==> src/rtl/ps2_host_tx_if.sv <==
// Command and pad bundle for the PS/2 host transmitter.
// slave is the transmitter; master is the command/pad side.
interface ps2_host_tx_if;
  logic [7:0] tx_data;
  logic       tx_start;
  logic       ps2_clk;
  logic       ps2_data;
  logic       ps2_clk_oe;
  logic       ps2_data_oe;
  logic       busy;
  logic       done;
  logic       ack_err;

  modport master (
    output tx_data, tx_start, ps2_clk, ps2_data,
    input  ps2_clk_oe, ps2_data_oe, busy, done, ack_err
  );

  modport slave (
    input  tx_data, tx_start, ps2_clk, ps2_data,
    output ps2_clk_oe, ps2_data_oe, busy, done, ack_err
  );
endinterface

==> src/rtl/ps2_host_tx.sv <==
// PS/2 host-to-device byte transmitter, open-drain pull-low outputs.
// Define PS2_TX_TIMEOUT_EN to compile the device-clock watchdog.
module ps2_host_tx #(
  parameter int INHIBIT_CYCLES = 10000,
  parameter int TIMEOUT_CYCLES = 2000000
) (
  input logic          clk,
  input logic          rst,
  ps2_host_tx_if.slave bus
);

  localparam int CW = $clog2(INHIBIT_CYCLES + 1);

  typedef enum logic [2:0] {
    IDLE, INHIBIT, REQ, SEND, ACK, WAIT_IDLE
  } state_t;

  state_t        state_q, state_d;
  logic [CW-1:0] cnt_q, cnt_d;
  logic [9:0]    sh_q, sh_d;
  logic [3:0]    idx_q, idx_d;
  logic          ok_q, ok_d;
  logic [1:0]    csync_q, dsync_q, hist_q;
  logic          clk_oe_q, clk_oe_d;
  logic          data_oe_q, data_oe_d;
  logic          busy_q, busy_d;
  logic          done_q, done_d;
  logic          err_q, err_d;
  logic          clk_s, data_s, fall;

  assign clk_s  = csync_q[1];
  assign data_s = dsync_q[1];
  assign fall   = (hist_q == 2'b10);

  assign bus.ps2_clk_oe  = clk_oe_q;
  assign bus.ps2_data_oe = data_oe_q;
  assign bus.busy        = busy_q;
  assign bus.done        = done_q;
  assign bus.ack_err     = err_q;

`ifdef PS2_TX_TIMEOUT_EN
  localparam int TW = $clog2(TIMEOUT_CYCLES + 1);
  logic [TW-1:0] wd_q, wd_d;
  logic          wd_run;

  assign wd_run = state_q inside {SEND, ACK, WAIT_IDLE};

  always_ff @(posedge clk or posedge rst) begin
    if (rst) wd_q <= '0;
    else     wd_q <= wd_d;
  end
`endif

  always_ff @(posedge clk or posedge rst) begin
    if (rst) begin
      state_q   <= IDLE;
      cnt_q     <= '0;
      sh_q      <= '0;
      idx_q     <= '0;
      ok_q      <= 1'b0;
      csync_q   <= 2'b11;
      dsync_q   <= 2'b11;
      hist_q    <= 2'b11;
      clk_oe_q  <= 1'b0;
      data_oe_q <= 1'b0;
      busy_q    <= 1'b0;
      done_q    <= 1'b0;
      err_q     <= 1'b0;
    end else begin
      state_q   <= state_d;
      cnt_q     <= cnt_d;
      sh_q      <= sh_d;
      idx_q     <= idx_d;
      ok_q      <= ok_d;
      csync_q   <= {csync_q[0], bus.ps2_clk};
      dsync_q   <= {dsync_q[0], bus.ps2_data};
      hist_q    <= {hist_q[0], clk_s};
      clk_oe_q  <= clk_oe_d;
      data_oe_q <= data_oe_d;
      busy_q    <= busy_d;
      done_q    <= done_d;
      err_q     <= err_d;
    end
  end

  always_comb begin
    state_d   = state_q;
    cnt_d     = cnt_q;
    sh_d      = sh_q;
    idx_d     = idx_q;
    ok_d      = ok_q;
    data_oe_d = data_oe_q;
    done_d    = 1'b0;
    err_d     = 1'b0;
`ifdef PS2_TX_TIMEOUT_EN
    wd_d      = wd_q;
`endif

    unique case (state_q)
      IDLE: begin
        // busy_q still high here means a result pulse is on the wire
        if (bus.tx_start && !busy_q) begin
          state_d = INHIBIT;
          cnt_d   = '0;
          sh_d    = {1'b1, ~^bus.tx_data, bus.tx_data};
        end
      end
      INHIBIT: begin
        if (cnt_q == CW'(INHIBIT_CYCLES - 1)) state_d = REQ;
        else cnt_d = cnt_q + 1'b1;
      end
      REQ: begin
        state_d = SEND;
        idx_d   = '0;
      end
      SEND: begin
        if (fall) begin
          data_oe_d = ~sh_q[0];
          sh_d      = {1'b0, sh_q[9:1]};
          idx_d     = idx_q + 1'b1;
          if (idx_q == 4'd9) state_d = ACK;
        end
      end
      ACK: begin
        if (fall) begin
          ok_d    = ~data_s;
          state_d = WAIT_IDLE;
        end
      end
      WAIT_IDLE: begin
        if (clk_s && data_s) begin
          state_d = IDLE;
          done_d  = ok_q;
          err_d   = ~ok_q;
        end
      end
      default: state_d = IDLE;
    endcase

`ifdef PS2_TX_TIMEOUT_EN
    if (state_q == REQ) wd_d = '0;
    if (wd_run) begin
      if (fall) begin
        wd_d = '0;
      end else if (wd_q == TW'(TIMEOUT_CYCLES)) begin
        state_d = IDLE;
        done_d  = 1'b0;
        err_d   = 1'b1;
        wd_d    = '0;
      end else begin
        wd_d = wd_q + 1'b1;
      end
    end
`endif

    // Pad drives follow the state being entered, so they stay registered
    clk_oe_d = (state_d == INHIBIT) || (state_d == REQ);
    if (state_d == REQ) data_oe_d = 1'b1;
    else if (state_d inside {IDLE, INHIBIT, WAIT_IDLE}) data_oe_d = 1'b0;
    busy_d = (state_d != IDLE) || done_d || err_d;
  end

endmodule

==> src/flat_wrapper.sv <==
// flat-port wrapper written by rule: the top's interface ports become plain ports
module ps2_host_tx_flat 
#(
  parameter int INHIBIT_CYCLES = 10000,
  parameter int TIMEOUT_CYCLES = 2000000
)
  (clk, rst, bus_tx_data, bus_tx_start, bus_ps2_clk, bus_ps2_data, bus_ps2_clk_oe, bus_ps2_data_oe, bus_busy, bus_done, bus_ack_err);
  ps2_host_tx_if bus_i ();
  input logic clk;
  input logic rst;
  input wire logic [$bits(bus_i.tx_data)-1:0] bus_tx_data;
  input wire logic [$bits(bus_i.tx_start)-1:0] bus_tx_start;
  input wire logic [$bits(bus_i.ps2_clk)-1:0] bus_ps2_clk;
  input wire logic [$bits(bus_i.ps2_data)-1:0] bus_ps2_data;
  output wire logic [$bits(bus_i.ps2_clk_oe)-1:0] bus_ps2_clk_oe;
  output wire logic [$bits(bus_i.ps2_data_oe)-1:0] bus_ps2_data_oe;
  output wire logic [$bits(bus_i.busy)-1:0] bus_busy;
  output wire logic [$bits(bus_i.done)-1:0] bus_done;
  output wire logic [$bits(bus_i.ack_err)-1:0] bus_ack_err;
  assign bus_i.tx_data = bus_tx_data;
  assign bus_i.tx_start = bus_tx_start;
  assign bus_i.ps2_clk = bus_ps2_clk;
  assign bus_i.ps2_data = bus_ps2_data;
  assign bus_ps2_clk_oe = bus_i.ps2_clk_oe;
  assign bus_ps2_data_oe = bus_i.ps2_data_oe;
  assign bus_busy = bus_i.busy;
  assign bus_done = bus_i.done;
  assign bus_ack_err = bus_i.ack_err;
  ps2_host_tx #(.INHIBIT_CYCLES(INHIBIT_CYCLES), .TIMEOUT_CYCLES(TIMEOUT_CYCLES)) u_core (.clk(clk), .rst(rst), .bus(bus_i));
endmodule
==> config.mk <==
export PLATFORM = ihp-sg13g2
export DESIGN_NAME = ps2_host_tx_flat
export DESIGN_NICKNAME = d
export VERILOG_FILES = /design/src/rtl/ps2_host_tx_if.sv /design/src/rtl/ps2_host_tx.sv /design/src/flat_wrapper.sv
export SDC_FILE = /design/constraint.sdc
export NUM_CORES = 1
export LEC_CHECK = 0
export BUFFER_PORTS_ARGS = -buffer_cell sg13g2_buf_2
export CAP_MARGIN = 10
export CORE_UTILIZATION = 57
export CTS_CLUSTER_SIZE = 5
export DETAILED_ROUTE_END_ITERATION = 8
export PLACE_DENSITY = 0.78
export SETUP_SLACK_MARGIN = 0.15
export SKIP_CTS_REPAIR_TIMING = 1
export SYNTH_ARGS = -nofsm -noshare
export SYNTH_HDL_FRONTEND = slang
export SYNTH_SLANG_ARGS = --single-unit
export TNS_END_PERCENT = 10
==> constraint.sdc <==
create_clock -name clk -period 2.2 [get_ports clk]
set_input_delay 0.33 -clock clk [delete_from_list [all_inputs] [get_ports clk]]
set_output_delay 0.33 -clock clk [all_outputs]
set_load 0.005 [all_outputs]
==> results.toml, run 1 <==
[outcome]
status = "finished, final reports clean"

[timing]
fin_crit_sh_pct = 58.1
rsz0062_at_grt = "false"
hold_violations = 0
finalSetupViolations = 0
timing.fmax_mhz = 782
drv_fanout = 0
slew_headroom_pct = 91.2
drv_slew = 0
tightest_slew_ps = 221
finalCriticalPeriod_ps = 1280
whs_ps = 195
fin_setup_tns_ps = 0
fin_skew_ps = 7.16

[setup_path]
cp-start-kind = "flop"
worstPathRequired_ps = 2310
worst-setup-path-type = "reg -> reg"
cp_max_fo = 8
cpMostUsedCell = "nor2_1"
path_cells = "nor2b_2 > nand2_1 > nor2_1 > nor2_1 > buf_1 > mux2_1"
critical-path-max-stage-delay_ps = 220
path_buf_inv = 1
arrival_ps = 1390
crit_family = "simple AND/OR/NAND/NOR gates"
cpMaxStageDelayCell = "dfrbpq_1"
endpoint_kind = "flop"

[placement]
gp_congestion = 0.468
io_buffers = 17
post-dp-hpwl_um = 3890

[drt]
drt_pass1_iterations = 4
post_drt_wl_per_cell_um = 22.0
wl_um = 5090
avgViaCountPerCell = 6.10
final_antenna_net_count = 0
drt-initial-drc-count = 102
drc = 0
vias = 1408

[logic_synthesis]
yosys.cell_types.count = 32
synth-compound-area-share_pct = 4.92
synth_area_leader_cell = "dfrbpq_1"
avgSynthCellArea_um2 = 19.5
synth_seq_cells = 43
yosys-top-cells-area = "dfrbpq_1 55%, mux2_1 10%, nor2_1 4.4%"
yosys.area_share.simple_pct = 18.5
synth.most_common_cell = "dfrbpq_1"
syn_area_mm2 = 0.00380
yosys-top-cells-count = "43 x dfrbpq_1, 23 x nor2_1, 21 x mux2_1"
synth_comb_area_leader = "simple AND/OR/NAND/NOR gates"
synthCells = 195
ys_warn_count = 1
ys_seq_area_share_pct = 55.5
synth_top_area_share_pct = 55.5
synth_nets = 208
synthFlopType = "dfrbpq_1"
synth_xor_area_share_pct = 6.88
synthMuxAreaShare_pct = 10.0

[clocking]
clock_sinks = 43
clk_pin_slew_ps = 40
cts_max_path_buffers = 2
root_buffer = "buf_4"
cts_tree = "done"
htreeDepth = 3
numCtsBuffers = 9
worstSkewPairLatency_ps = 230

[floorplanning]
core_region_area_mm2 = 0.00644
tap_cells = 0
ioPinCount = 18
dieHeight_um = 117
die_area_mm2 = 0.0136
rows = 21
start_util_pct = 58.9
die_w_um = 117

[pwr]
power_density_mw_per_mm2 = 396
peakVddDrop_uv = 2600
leakagePower_nw = 171

[finish]
layout-drive-gt1-share_pct = 14.3
final_nets = 241
diodes = 0
fillers = 302
multi_input_area_mm2 = 0.00153
area_delta_synth_final_pct = 8.32
seqCellArea_mm2 = 0.00211

[global_routing]
grt_pass1_wl_um = 8590
grt_max_degree = 9
grt_use_total_pct = 5.60
grt.overflow.total = 0
antenna_found_initial = 0
grt_pass1_vias = 1509

[worst_hold_path]
hold_class = "reg -> reg"

[run]
cap_violations = 0
## report_power, final
part           switching, mW  internal, mW
sequential            0.0421          1.13
combinational         0.0594        0.0713
clock                  0.168         0.157
## placed cells by master, fill, tap and decap left out
cell and instances:
and4_1 2, a21oi_1 5, buf_4 9, o21ai_1 3, nand2b_1 4, a21oi_2 1
nor2b_1 4, buf_1 13, and4_2 1, nor4_1 2, a21o_1 3, nand4_1 8
dfrbpq_1 43, a22oi_1 3, inv_1 17, nand3_1 6, or2_1 2, mux2_1 21
nand3b_1 2, nor2b_2 1, and3_1 1, nor2_1 23, or4_1 1, nor3_1 4
xnor2_1 9, nor2_2 3, buf_2 17, xor2_1 9, nand2_1 7, nor3_2 1
and2_1 4, a221oi_1 2
## per-stage QoR
step | util, % | power (mW) | area, um^2 | std cells | setup WS, ps
finish | 63.8 | 1.63 | 4110 | 231 | 922
global route | 63.8 | 1.69 | 4110 | 231 | 835
CTS | 63.8 | 1.64 | 4110 | 231 | 929
detailed placement | 61.4 | 1.32 | 3950 | 217 | 938
global placement | 61.4 | 1.31 | 3950 | 217 | 1010
floorplan | - | 1.29 | 3800 | 195 | 912
## routing by layer
layer   part of all wire [%]  wire, um  vias up  GRT usage [%]
Metal4                   2.2       114        0              0
Metal1                     -         -      769              -
Metal5                     0         0        -              0
Metal2                    55      2800      616           15.4
Metal3                    43      2170       23           8.06
## cell type report
cell class	instances	share of cell area, %
Clock buffer	9	3.18
Clock inverter	5	0.662
Inverter	12	1.59
Multi-Input combinational cell	132	37.3
Sequential cell	43	51.2
Timing Repair Buffer	30	6.05
## cell families after synthesis
kind of cell | count (synthesis)
xor+xnor | 18
flops | 43
buf+inv | 20
simple gates | 76
compound gates | 17
mux | 21
## path summary, 6_finish.rpt
| check | startpoint | to | slack, ps | cells after the start |
|---|---|---|---|---|
| setup / recovery | u_core.state_q[1] | u_core.sh_q[2] | 920 | 6 |
| hold / removal | u_core.dsync_q[0] | u_core.dsync_q[1] | 200 | 0 |
| setup reg to reg | u_core.state_q[1] | u_core.sh_q[2] | 920 | 6 |
| hold reg to reg | u_core.dsync_q[0] | u_core.dsync_q[1] | 200 | 0 |
| max in group asynchronous | rst | u_core.csync_q[0] | 1250 | 4 |
| min in group asynchronous | rst | u_core.cnt_q[11] | 440 | 2 |
## flip-flops by register name, summed over array words and instances, names as in the netlist, 2 cells and up
name,flops
u_core.cnt_q,14
u_core.sh_q,10
u_core.idx_q,4
u_core.state_q,3
u_core.csync_q,2
u_core.dsync_q,2
u_core.hist_q,2
Note: power is estimated with default switching activity, not from simulation.
==> run 2, diff against run 1 <==
Settings changed: ABC_AREA set to 1.
Clock period 2.2 ns to 1.2 ns, I/O delays scaled along.
==> results.toml, run 2 <==
[drt]
final_antenna_net_count = 0
dr_wl_metal4_um = 244
vias = 1693
wl_metal3_um = 2250
drt-metal2-wl_um = 3430
drt_pass1_iterations = 4
drc = 0
wl_um = 5930
drt-initial-drc-count = 133
avgViaCountPerCell = 5.59
post_drt_wl_per_cell_um = 19.6

[setup_path]
cp-start-kind = "flop"
worst-setup-path-type = "reg -> reg"
endpoint_kind = "flop"
worstPathRequired_ps = 1300
cp_max_fo = 4
arrival_ps = 1350

[worst_hold_path]
hold_class = "in -> reg"

[placement]
gp_congestion = 0.467
post-dp-hpwl_um = 4000
place_area_mm2 = 0.00400
io_buffers = 17

[clocking]
root_buffer = "buf_4"
numCtsBuffers = 9
worstSkewPairLatency_ps = 230
cts_tree = "done"
htreeDepth = 3
clock_sinks = 43
clk_pin_slew_ps = 50
cts_max_path_buffers = 2

[logic_synthesis]
avgSynthCellArea_um2 = 15.7
ys_warn_count = 1
synthFlopType = "dfrbpq_1"
synth_nets = 251
yosys-top-cells-count = "43 x dfrbpq_1, 38 x inv_1, 34 x o21ai_1"
synthCells = 238
syn_area_mm2 = 0.00374
yosys-top-cells-area = "dfrbpq_1 56%, o21ai_1 8.2%, nand2_1 6.2%"
synth.most_common_cell = "dfrbpq_1"
synth_area_leader_cell = "dfrbpq_1"
synth_top_area_share_pct = 56.3
yosys.cell_types.count = 23
synth_seq_cells = 43
ys_seq_area_share_pct = 56.3

[finish]
design_area_mm2 = 0.00446
layout-drive-gt1-share_pct = 26.7
largest_reg_flops = 14
reg.largest.list = "u_core.cnt_q: 14 flops, u_core.sh_q: 10 flops, u_core.idx_q: 4 flops"
fillers = 282
most-common-layout-cells = "37 x inv_1, 37 x dfrbpq_1, 34 x o21ai_1, 29 x nand2_1"
largest_register = "u_core.cnt_q"
area_delta_synth_final_pct = 19.2
final_core_util_pct = 69.6
final_nets = 313
diodes = 0

[pwr]
p_int_mw = 2.21
peakVddDrop_uv = 5610
p_comb_share_pct = 2.8
seq_power_share_pct = 73.4
power_density_mw_per_mm2 = 578
power_mw = 2.58
leakagePower_nw = 151
clockPowerShare_pct = 23.8
power.switching_uw = 368
swShare_pct = 14.3

[run]
cap_violations = 0

[timing]
fin_crit_sh_pct = 104
finalSetupViolations = 6
finalCriticalPeriod_ps = 1240
hold_violations = 0
slew_headroom_pct = 89.8
rsz0062_at_grt = "true"
timing.fmax_mhz = 805
drv_fanout = 0
finalWorstSetupSlack_ps = -42.8
tightest_slew_ps = 255
drv_slew = 0
fin_skew_ps = 4.82

[floorplanning]
rows = 21
core_region_area_mm2 = 0.00640
dieHeight_um = 116
start_util_pct = 58.4
ioPinCount = 18
die_w_um = 116
die_area_mm2 = 0.0135
tap_cells = 0

[global_routing]
grt_pass1_vias = 1565
grt.overflow.total = 0
grt_max_degree = 9
grt_pass1_wl_um = 8960
grt_use_total_pct = 5.84
antenna_found_initial = 0

[outcome]
status = "finished with violations"
violations = "negative setup slack"
-- run 2: cell count changes after synthesis, sizes merged, moves of 4 or more --
cell    change
o21ai      +31
inv        +28
nand2      +28
mux2       -21
nor3        +7
xor2        -7
nand4       -6
a21oi       +5
nand2b      +5
buf         -4
xnor2       -4
-- run 2: per-layer routing --
layer	GRT usage (%)	part of all wire, %
Metal2	15.7	58
Metal3	8.64	38
Metal4	0	4.1
Metal5	0	0
-- run 2: path summary, 6_finish.rpt --
check	to	cells past startpoint	startpoint	slack, ps
max	u_core.cnt_q[12]	7	u_core.bus.busy	-40
min	u_core.dsync_q[0]	2	bus_ps2_data	60
min reg2reg	u_core.dsync_q[1]	0	u_core.dsync_q[0]	200
min in group asynchronous	u_core.cnt_q[2]	2	rst	210
max reg2reg	u_core.cnt_q[12]	7	u_core.bus.busy	-40
max in group asynchronous	u_core.cnt_q[12]	3	rst	680
-- run 2: cells by family after synthesis --
logic type | share of synthesized area (%)
XOR/XNOR | 2.72
flip-flops | 56.3
AO/OA/AOI/OAI | 10.9
buffers and inverters | 7.13
AND/OR/NAND/NOR | 22.9
-- run 2: area by class of cell --
type	count	area, um^2	area share, %
clock inverters	5	27.2	0.611
inverters	40	240	5.37
multi-input cells	151	1440	32.2
flip-flops and latches	43	2120	47.5
clock buffers	9	131	2.93
repair buffers	55	508	11.4
-- run 2: worst max-delay path, cell delays in order (launching register included) --
cell and delay, ps:
dfrbpq_1 180, nor2_1 80, nand3_1 210, nand3_1 130, nand4_1 270, buf_1 120
and2_1 80, nor3_2 60
-- run 2: power groups by stage --
stage,combinational [mW],clock [mW],sequential (mW)
2_1_floorplan,0.0423,0,1.91
3_3_place_gp,0.0708,0,1.91
3_5_place_dp,0.0731,0,1.91
4_1_cts,0.0734,0.625,1.89
5_1_grt,0.0807,0.676,1.89
6_report,0.0726,0.613,1.89
-- run 2: through the flow --
step	instances	setup slack [ps]	hold WS (ps)	setup TNS [ps]
6_report	303	-42.8	55.7	-158
2_1_floorplan	238	154	184	0
5_1_grt	303	-136	28.7	-1160
4_1_cts	284	15.2	44.8	0
3_3_place_gp	270	19.9	184	0
3_5_place_dp	270	-0.0794	184	-0.0794
